## config.mk

```make
export PLATFORM = ihp-sg13g2
export DESIGN_NAME = psad_min_select
export DESIGN_NICKNAME = d
export VERILOG_FILES = /design/src/rtl/psad_min_select.sv
export SDC_FILE = /design/constraint.sdc
export NUM_CORES = 1
export LEC_CHECK = 0
export BUFFER_PORTS_ARGS = -buffer_cell sg13g2_buf_4
export CORE_ASPECT_RATIO = 2
export CORE_MARGIN = 22
export CORE_UTILIZATION = 45
export DETAILED_ROUTE_END_ITERATION = 8
export PLACE_DENSITY_LB_ADDON = 0.08
export SYNTH_ARGS = -nofsm -noshare
export SYNTH_HDL_FRONTEND = slang
export SYNTH_SLANG_ARGS = --single-unit
```

## constraint.sdc

```tcl
create_clock -name clk -period 15.9 [get_ports clk]
set_clock_uncertainty 0.2 [all_clocks]
set_input_delay 3.18 -clock clk [delete_from_list [all_inputs] [get_ports clk]]
set_output_delay 3.18 -clock clk [all_outputs]
set_load 0.005 [all_outputs]
```

## src/rtl/psad_min_select.sv

```systemverilog
// psad_min_select: tracks the minimum lane SAD over one block search
// (NUM_BATCHES beats of PIXELS_IN_BATCH packed SADs) at the end of the
// AD partial-SAD chain and presents the winner on a valid/ready port.
// Ports:
//   clk, rst_n (sync, active low)
//   psad_in/psad_valid/psad_last/psad_ready : beat input
//   result_valid/result_ready               : result handshake
//   best_sad/best_lane/best_batch           : winning candidate
//   frame_error : psad_last disagreed with the beat count this search
module psad_min_select #(
   parameter int PIXELS_IN_BATCH           = 16,
   parameter int INPUT_PSAD_BITS_PER_PIXEL = 11,
   parameter int NUM_BATCHES               = 4,
   parameter int LANE_W  =
      (PIXELS_IN_BATCH > 1) ? $clog2(PIXELS_IN_BATCH) : 1,
   parameter int BATCH_W =
      (NUM_BATCHES > 1) ? $clog2(NUM_BATCHES) : 1
) (
   input  logic clk,
   input  logic rst_n,
   input  logic [INPUT_PSAD_BITS_PER_PIXEL*PIXELS_IN_BATCH-1:0] psad_in,
   input  logic psad_valid,
   input  logic psad_last,
   output logic psad_ready,
   output logic result_valid,
   input  logic result_ready,
   output logic [INPUT_PSAD_BITS_PER_PIXEL-1:0] best_sad,
   output logic [LANE_W-1:0] best_lane,
   output logic [BATCH_W-1:0] best_batch,
   output logic frame_error
);

   localparam int W = INPUT_PSAD_BITS_PER_PIXEL;
   localparam logic [BATCH_W-1:0] LAST_CNT =
      BATCH_W'(NUM_BATCHES - 1);

   typedef enum logic [1:0] {
      ST_ACCUM = 2'd0,
      ST_DRAIN = 2'd1,
      ST_HOLD  = 2'd2
   } state_t;

   state_t state_q, state_d;

   logic accept;
   logic beat_final;

   logic [BATCH_W-1:0] cnt_q, cnt_d;
   logic err_q, err_d;

   logic [W-1:0]      comb_min;
   logic [LANE_W-1:0] comb_idx;

   logic [W-1:0]       lane_min_q, lane_min_d;
   logic [LANE_W-1:0]  lane_idx_q, lane_idx_d;
   logic [BATCH_W-1:0] batch_idx_q, batch_idx_d;
   logic s1_valid_q, s1_valid_d;
   logic s1_final_q, s1_final_d;
   logic s1_first_q, s1_first_d;

   logic [W-1:0]       run_min_q, run_min_d;
   logic [LANE_W-1:0]  run_lane_q, run_lane_d;
   logic [BATCH_W-1:0] run_batch_q, run_batch_d;
   // final beat has been folded into the running minimum
   logic s2_done_q, s2_done_d;

   // ---------------- FSM: state register
   always_ff @(posedge clk) begin
      if (!rst_n) state_q <= ST_ACCUM;
      else        state_q <= state_d;
   end

   // ---------------- FSM: next state
   always_comb begin
      state_d = state_q;
      unique case (state_q)
         ST_ACCUM: if (accept && beat_final) state_d = ST_DRAIN;
         ST_DRAIN: if (s2_done_q)            state_d = ST_HOLD;
         ST_HOLD:  if (result_ready)         state_d = ST_ACCUM;
         default:                            state_d = ST_ACCUM;
      endcase
   end

   // ---------------- FSM: outputs
   always_comb begin
      psad_ready   = (state_q == ST_ACCUM);
      result_valid = (state_q == ST_HOLD);
   end

   assign accept     = psad_valid && psad_ready;
   assign beat_final = (cnt_q == LAST_CNT);

   // Lane minimum; strict compare while scanning upward keeps
   // the lowest lane on ties.
   always_comb begin
      comb_min = psad_in[W-1:0];
      comb_idx = '0;
      for (int i = 1; i < PIXELS_IN_BATCH; i++) begin
         if (psad_in[i*W +: W] < comb_min) begin
            comb_min = psad_in[i*W +: W];
            comb_idx = LANE_W'(i);
         end
      end
   end

   // ---------------- datapath next-state
   always_comb begin
      cnt_d       = cnt_q;
      err_d       = err_q;
      lane_min_d  = lane_min_q;
      lane_idx_d  = lane_idx_q;
      batch_idx_d = batch_idx_q;
      s1_valid_d  = accept;
      s1_final_d  = s1_final_q;
      s1_first_d  = s1_first_q;
      run_min_d   = run_min_q;
      run_lane_d  = run_lane_q;
      run_batch_d = run_batch_q;
      s2_done_d   = s1_valid_q && s1_final_q;

      if (accept) begin
         cnt_d       = beat_final ? '0 : cnt_q + 1'b1;
         lane_min_d  = comb_min;
         lane_idx_d  = comb_idx;
         batch_idx_d = cnt_q;
         s1_final_d  = beat_final;
         s1_first_d  = (cnt_q == '0);
         // first beat of a search drops the previous error
         err_d = ((cnt_q == '0) ? 1'b0 : err_q)
               | (psad_last != beat_final);
      end

      // strict compare: ties keep the earlier batch
      if (s1_valid_q &&
          (s1_first_q || (lane_min_q < run_min_q))) begin
         run_min_d   = lane_min_q;
         run_lane_d  = lane_idx_q;
         run_batch_d = batch_idx_q;
      end
   end

   // ---------------- datapath registers
   always_ff @(posedge clk) begin
      if (!rst_n) begin
         cnt_q       <= '0;
         err_q       <= 1'b0;
         lane_min_q  <= '0;
         lane_idx_q  <= '0;
         batch_idx_q <= '0;
         s1_valid_q  <= 1'b0;
         s1_final_q  <= 1'b0;
         s1_first_q  <= 1'b0;
         run_min_q   <= '0;
         run_lane_q  <= '0;
         run_batch_q <= '0;
         s2_done_q   <= 1'b0;
      end else begin
         cnt_q       <= cnt_d;
         err_q       <= err_d;
         lane_min_q  <= lane_min_d;
         lane_idx_q  <= lane_idx_d;
         batch_idx_q <= batch_idx_d;
         s1_valid_q  <= s1_valid_d;
         s1_final_q  <= s1_final_d;
         s1_first_q  <= s1_first_d;
         run_min_q   <= run_min_d;
         run_lane_q  <= run_lane_d;
         run_batch_q <= run_batch_d;
         s2_done_q   <= s2_done_d;
      end
   end

   assign best_sad    = run_min_q;
   assign best_lane   = run_lane_q;
   assign best_batch  = run_batch_q;
   assign frame_error = err_q;

endmodule

```

-- Word-level counts from Yosys, hierarchy flattened
Index checks and enable logic that the tools add are counted.
W data, S select, Z words.
- register bits: 43
- equal/unequal tests: 7
- bitwise operators: 1
- reduce and logical (&&, ||, !) cells: 8
- $add $sub $neg: 1
- muxes and demuxes: 36
- order comparisons: 16
- operator list (kind ; count):
    $lt A11 B11 Y1 ; 16
    $mux W11 ; 15
    $mux W4 ; 14
    $mux W2 ; 4
    $pmux W2 S3 ; 1
    $eq A2 B2 Y1 const B ; 2
    $logic_and A1 B1 Y1 ; 4
    $logic_not A2 Y1 ; 2
    $ne A2 B1 Y1 const B ; 2
    $reduce_and A3 Y1 ; 1
    $add A2 B1 Y2 const B ; 1
    $eq A2 B1 Y1 const B ; 1
    $mux W1 ; 2
    $ne A2 B2 Y1 const B ; 1
    $logic_or A1 B1 Y1 ; 1
    $ne A1 B1 Y1 ; 1
    $or A1 B1 Y1 ; 1

-- Depth between registers and ports, before layout
Gate-level depths: netlist (run 1).
- depth in word-level cells: 30
- mapped depth: 95
- gate-level depth less buffers: 60

-- Least setup slack after synthesis (run 1)
No wires, ideal clock.
- path kind: input-to-reg
- from: in psad_in[18]
- to: reg lane_min_q[8]
- setup time: 0.126 ns
- stages on the path: 90
- slack: 2.472 ns
- data arrival time: 13.101 ns
- cell sequence: buf_4 -> nor2b_1 -> nor4_1 -> nand4_1 -> o21ai_1 -> buf_2 -> nand2b_2 -> buf_4 -> buf_16 -> mux2_1 -> or3_1 -> buf_4 -> a221oi_1 -> nand4_1 -> and2_1 -> a221oi_1 -> buf_4 -> buf_16 -> [... 54 more ...] -> mux2_1 -> and2_2 -> a221oi_1 -> nor4_2 -> a221oi_1 -> buf_2 -> nor2_2 -> a221oi_1 -> buf_2 -> nor2_2 -> buf_8 -> mux2_2 -> a221oi_1 -> and4_1 -> buf_8 -> buf_16 -> or4_1 -> nand3_1
- longest elaborated chain between the ends: 30
- RTL lines (element ; RTL line ; source):
    start, declared ; 21 ; input logic [INPUT_PSAD_BITS_PER_PIXEL*PIXELS_IN_BATCH-1:0] psad_in,
    $lt A11 B11 Y1 ; 99 ; if (psad_in[i*W +: W] < comb_min) begin
    $mux W11 (*) ; 99 ;
    $lt A11 B11 Y1 ; 99 ;
    $mux W11 (*) ; 99 ;
    $lt A11 B11 Y1 ; 99 ;
    $mux W11 (*) ; 99 ;
    $lt A11 B11 Y1 ; 99 ;
    $mux W11 (*) ; 99 ;
    [... 14 more ...] ; n/a ;
    $lt A11 B11 Y1 ; 99 ;
    $mux W11 (*) ; 99 ;
    $lt A11 B11 Y1 ; 99 ;
    $mux W11 (*) ; 99 ;
    $lt A11 B11 Y1 ; 99 ;
    $mux W11 (*) ; 99 ;
    $lt A11 B11 Y1 ; 99 ;
    $mux W11 (*) ; 99 ;
    end signal, assigned ; 160 ; lane_min_q <= lane_min_d;
    end, declared ; 54 ; logic [W-1:0] lane_min_q, lane_min_d;
Every way passes the cells marked *; elsewhere a longest branch is shown, timed or not.
A chain may end at the register's enable or synchronous reset.

-- Worst setup path after layout (run 1)
- from: in psad_in[7]
- to: reg lane_min_q[5]
Same word-level chain as after synthesis.

==> results of run 1 <==
[critical path: cells and delay by family]
family	cells	cell delay, ns
compound gates	33	5.08
buf+inv	17	2.22
simple gates	23	3.65
mux	4	0.87
[layout make-up]
| type | count | area [µm²] |
|---|---|---|
| clock inverters | 5 | 27.2 |
| flip-flops and latches | 43 | 2110 |
| fillers | 3234 | 24600 |
| repair buffers | 357 | 4150 |
| tie cells | 43 | 312 |
| clock buffers | 9 | 408 |
| inverters | 168 | 918 |
| multi-input cells | 1550 | 16000 |
[metal layers]
metal,GRT usage (%),up-vias,part of all wire [%]
Metal1,-,7310,-
Metal4,2.14,13,12
Metal3,13.5,894,34
Metal5,0,-,0.048
Metal2,34.7,7026,54
[stage by stage]
stage	util (%)	power, mW	std cells
floorplan	-	1.02	2094
global placement	47.7	1.15	2125
detailed placement	47.7	1.16	2125
CTS	48.6	1.28	2139
global route	49.3	1.41	2175
finish	49.3	1.32	2175
[flip-flops by register name, indices dropped and copies added, names as in the netlist]
register / flops
batch_idx_q: 2
best_batch: 2
best_lane: 4
best_sad: 11
cnt_q: 2
frame_error: 1
lane_idx_q: 4
lane_min_q: 11
s1_final_q: 1
s1_first_q: 1
s1_valid_q: 1
s2_done_q: 1
state_q: 2
[how the worst max path moves through the flow]
stage | from | end | slack (ns) | depth (start not counted)
3_5_place_dp | psad_in[0] | lane_min_q[5] | 0.05 | 79
4_1_cts | psad_in[0] | lane_min_q[5] | 0.18 | 78
2_1_floorplan | psad_in[18] | lane_min_q[8] | 2.47 | 90
6_report | psad_in[7] | lane_min_q[5] | 0.73 | 77
3_3_place_gp | psad_in[0] | lane_min_q[5] | 0.26 | 78
5_1_grt | psad_in[8] | lane_min_q[1] | -0.02 | 83
[power by group through the flow]
stage	clock (mW)	sequential (mW)	combinational [mW]
6_report	0.119	0.175	1.02
3_3_place_gp	0	0.176	0.977
4_1_cts	0.120	0.175	0.990
2_1_floorplan	0	0.172	0.852
3_5_place_dp	0	0.176	0.986
5_1_grt	0.124	0.176	1.11
[cells in the final DEF (no fill, tap or decap), drive strengths merged, types with 53 or more instances in the layout]
cell / synthesis / final
and2: 67 / 67
nand3: 87 / 87
o21ai: 214 / 214
a221oi: 82 / 82
nor2: 191 / 191
a21o: 62 / 62
a22oi: 61 / 61
nand2: 201 / 201
nor3: 53 / 53
buf: 290 / 366
inv: 168 / 173
mux2: 117 / 117
a21oi: 146 / 146
[logic make-up (layout without fill, tap and decap cells)]
kind of cell,after synthesis,in the layout,synth area share (%)
AO/OA/AOI/OAI,565,565,26.8
XOR/XNOR,8,8,0.524
buffers and inverters,458,539,18.4
flip-flops,43,43,9.50
multiplexers,117,117,9.62
other,1,43,0.0327
AND/OR/NAND/NOR,860,860,35.1
[what timing repair did]
item	in CTS	in global routing
setup endpoints to repair	0	13
resized for setup	0	8
setup buffers	0	37
==> impl_results.md, run 1 <==
* Hold WC Path Type: reg -> reg
* Synth Instances at 2052
* Share of the synthesized area in the top cell type at 9.50%
* Placeable Area at 48500 µm²
* Fin crit period at 15.17 ns
* Hold Path Origin: s1_final_q
* Vias/cell at 7.01
* Outcome: completed
* Die Area at 71900 µm²
* Reg-to-reg endpoint: best_sad[4]
* CP Capture Type: flop
* Worst-path clk slew at 0.02 ns
* Most numerous cell in the Yosys netlist: o21ai_1
* Area leader, netlist: dfrbpq_1
* DR WL Metal4 at 8220 µm
* Avg Synthesized Cell Area at 10.8 µm²
* TritonCTS clock tree: built
* Fin. max-slew vios at 0
* Gate power share at 77.6%
* Hold Violations, Final at 0
* Post-route cell area at 23900 µm²
* Most used DFF post-synth: dfrbpq_1
* CTS Hold Buffers Added at 0
* Sequential power share at 13.3%
* Final setup violation count at 0
* Wl on Metal2 at 35700 µm
* Max Fclk at 0.0659 GHz
* HPWL after detailed placement at 58100 µm
* WL/cell at 30.6 µm
* I/O pin count at 201
* Hold depth at 1
* DRC viols at 0
* Port Buf Inserts at 200
* Pleak at 1610 nW
* Starting Density at 45.7%
* Warnings from Yosys at 1
* DR iter-0 viols at 1330
* Tap cells at 0
* Switch Pwr at 0.629 mW
* Switching part of the total at 47.8%
* Reg2reg setup slack at 12.93 ns
* Max cap viols at 0
* Commonest cells post-synth: o21ai_1 (214), nand2_1 (195), nor2_1 (184)
* Crit path largest cell delay at 0.27 ns
* Internal power at 0.687 mW
* Crit path DAT at 15.01 ns
* Register area share after synthesis at 9.50%
* Startpoint type of the worst setup path: input pin
* Max Buffers Root-to-Sink at 2
* Die Ht at 358 µm
* Clk Latency, worst-skew pair at 0.16 ns
* Area contributors post-synth: dfrbpq_1 (9.5%), mux2_1 (9.2%), o21ai_1 (8.8%)
* Nets@finish at 2353
* Power Dens Cells at 55.1 nW/µm²
* Ratio of cells with drive above 1 in the final layout at 13.1%
* Root Buffer: buf_16
* Largest net degree at the start of global routing at 9
* Final Hold Slack at 0.0813 ns
* Placed Area at 23200 µm²
* Number of diodes at 0
* GR Util All Layers at 12.0%
* FF-to-FF Start: lane_min_q[1]
* CP max stage cell: or3_1
* Netlist cell types at 43
* DRT antenna net count at 0
* Max-fanout violation count at 0
* Cell row count at 82
* Setup TNS Final at 0 ns
* VDD IR max at 1170 µV
* Grt ovf at 0
* Vias in the first global route at 13400
* Final wirelength at 66600 µm
* Worst r2r path cells at 24
* Period utilisation layout at 95.4%
* CP most frequent cell: a221oi_1
* # clock sinks at 43
* Critical path class: in -> reg
* Normalized max-slew margin at 77.0%
* Post-Syn Area at 22200 µm²
* Crit Path Max Fanout at 8
* Drt pass-1 iters at 5
* First-pass GRT wire length at 97400 µm
* CP required at 15.74 ns
* Synthesis-to-finish area growth at 7.87%
* Gpl congestion at 0.633
* Metal3 Routed Length at 22600 µm
* WHS Endpoint: s2_done_q
* Die width at 201 µm
* Total CTS buffers at 9
* Initial antenna violation count at 0
* Clock power frac at 9.1%
* Via count at 15200
* Post-route setup slack at 0.729 ns
* Pre-CTS setup slack at 0.0457 ns
* CTS H-tree depth at 3
* Worst-Margin Slew at 0.577 ns
* Yosys reg bits at 43
(Power assumes the default switching activity.)
==> run 2: changes to the inputs <==
--- a/config.mk
+++ b/config.mk
@@ -5,10 +5,10 @@
 export SDC_FILE = /design/constraint.sdc
 export NUM_CORES = 1
 export LEC_CHECK = 0
-export BUFFER_PORTS_ARGS = -buffer_cell sg13g2_buf_4
+export BUFFER_PORTS_ARGS = -buffer_cell sg13g2_buf_2
 export CORE_ASPECT_RATIO = 2
 export CORE_MARGIN = 22
-export CORE_UTILIZATION = 45
+export CORE_UTILIZATION = 50
 export DETAILED_ROUTE_END_ITERATION = 8
 export PLACE_DENSITY_LB_ADDON = 0.08
 export SYNTH_ARGS = -nofsm -noshare
==> run 2 against run 1 <==
- clock-buffer cell count is the same
- power shrank 1.5%
- via count shrank 0.50%
- sequential cell count is the same
- critical endpoint is now lane_min_q[6]
==> impl_results.md, run 2 (synthesized netlist as in run 1, its figures left out) <==
* Die width at 193 µm
* Root Buffer: buf_16
* Placeable Area at 43900 µm²
* Nets@finish at 2335
* Final setup violation count at 0
* VDD IR max at 1420 µV
* Max cap viols at 0
* Most frequent cells in the layout: buf_2 (216), o21ai_1 (214), nand2_1 (194)
* Wl on Metal2 at 33600 µm
* Grt ovf at 0
* Post-Layout Cell Count at 2157
* Internal power at 0.677 mW
* Core Util, Final at 51.8%
* Final wirelength at 64100 µm
* Port Buf Inserts at 200
* Metal3 Routed Length at 21400 µm
* Hold WC Path Type: reg -> reg
* Post-route cell area at 22700 µm²
* Vias/cell at 7.03
* Drt pass-1 iters at 5
* Startpoint type of the worst setup path: input pin
* Starting Density at 50.5%
* DR iter-0 viols at 1521
* CP max stage cell: a221oi_1
* DRC viols at 0
* Clk Latency, worst-skew pair at 0.16 ns
* Sequential power share at 13.5%
* Synthesis-to-finish area growth at 2.59%
* CP most frequent cell: a221oi_1
* Power Dens Cells at 57.1 nW/µm²
* Die Ht at 342 µm
* Critical path class: in -> reg
* Crit Path Max Fanout at 8
* Gpl congestion at 0.604
* Max Fclk at 0.0660 GHz
* Die Area at 65900 µm²
* WL/cell at 29.7 µm
* Outcome: completed
* Largest net degree at the start of global routing at 9
* Unrepaired setup endpoints after global routing: false
* Total CTS buffers at 9
* Clock power frac at 9.1%
* Ratio of cells with drive above 1 in the final layout at 13.4%
* Normalized max-slew margin at 77.9%
* CTS Hold Buffers Added at 0
* CP Capture Type: flop
* Worst-Margin Slew at 0.554 ns
* Placed Area at 22000 µm²
* Number of diodes at 0
* Fin. max-slew vios at 0
* First-pass GRT wire length at 94000 µm
* TritonCTS clock tree: built
* Pleak at 1390 nW
* PnR Total Power at 1.30 mW
* # clock sinks at 43
* Crit path largest cell delay at 0.28 ns
* Switching part of the total at 47.8%
* I/O pin count at 201
* Gate power share at 77.4%
* Crit path DAT at 14.99 ns
* DR WL Metal4 at 9120 µm
* Dpl cells at 2117
* Max Buffers Root-to-Sink at 2
* GR Util All Layers at 12.6%
* Cell row count at 78
* Max-fanout violation count at 0
* Worst-path clk slew at 0.02 ns
* CTS H-tree depth at 3
* Hold Violations, Final at 0
* DRT antenna net count at 0
* Via count at 15200
* Tap cells at 0
* Fin crit period at 15.16 ns
* Period utilisation layout at 95.4%
* HPWL after detailed placement at 56300 µm
* CP required at 15.73 ns
* Most common cell after layout, fill and taps aside: buf_2
* Initial antenna violation count at 0
* Layout fillers at 2825
* Vias in the first global route at 13200
* Switch Pwr at 0.620 mW
-- run 2: cell types whose count changed in the layout (fill, tap and decap cells not counted), moves of 2 or more --
cell / before / now
nor2_1: 183 / 181
buf_1: 130 / 115
nor4_1: 20 / 18
nor4_2: 5 / 7
nor2_2: 8 / 10
buf_2: 22 / 216
buf_4: 202 / 6
-- run 2: area by class of cell --
| class | count | area (µm²) | share of cell area, % |
|---|---|---|---|
| clock buffers | 9 | 408 | 1.80 |
| tie cells | 43 | 312 | 1.37 |
| repair buffers | 339 | 2930 | 12.9 |
| clock inverters | 5 | 27.2 | 0.120 |
| multi-input cells | 1550 | 16000 | 70.5 |
| flip-flops and latches | 43 | 2110 | 9.26 |
| inverters | 168 | 918 | 4.04 |
-- run 2: repair_timing --
action,4_1_cts,5_1_grt
setup buffers,0,26
resized for setup,0,22
setup endpoints to repair,0,13
-- run 2: final timing paths --
path | depth (start not counted) | slack (ns) | endpoint | start
worst max-delay path | 78 | 0.74 | lane_min_q[6] | psad_in[18]
worst min-delay path | 1 | 0.08 | s2_done_q | s1_final_q
worst max register to register | 26 | 12.83 | best_sad[1] | lane_min_q[1]
worst min register to register | 1 | 0.08 | s2_done_q | s1_final_q
-- run 2: per-stage QoR --
step	TNS, ns	hold slack (ns)	setup WS [ns]
6_report	0	0.0816	0.738
3_3_place_gp	0	0.0686	0.348
3_5_place_dp	-0.00339	0.0786	-0.00339
5_1_grt	0	0.104	0.0212
4_1_cts	0	0.0859	0.163
2_1_floorplan	0	0.0588	2.47
-- run 2: power by group through the flow --
stage / clock network (mW) / registers [mW] / logic [mW]
after floorplan: 0 / 0.172 / 0.852
after global placement: 0 / 0.177 / 0.953
after detailed placement: 0 / 0.177 / 0.963
after CTS: 0.119 / 0.176 / 0.966
after global routing: 0.123 / 0.177 / 1.10
final: 0.119 / 0.175 / 1.00
-- run 2: metal layers --
| layer | vias up | track usage, % | part of all wire (%) |
|---|---|---|---|
| Metal5 | - | 0 | 0.017 |
| Metal1 | 7280 | - | - |
| Metal4 | 8 | 2.74 | 14 |
| Metal2 | 6829 | 36.3 | 52 |
| Metal3 | 1050 | 14.0 | 33 |
-- run 2: worst max-delay path: cells and delay by family --
| family | cells | cell delay [ns] |
|---|---|---|
| buffers and inverters | 18 | 2.51 |
| multiplexers | 6 | 1.27 |
| AO/OA/AOI/OAI | 26 | 4.22 |
| AND/OR/NAND/NOR | 28 | 3.78 |
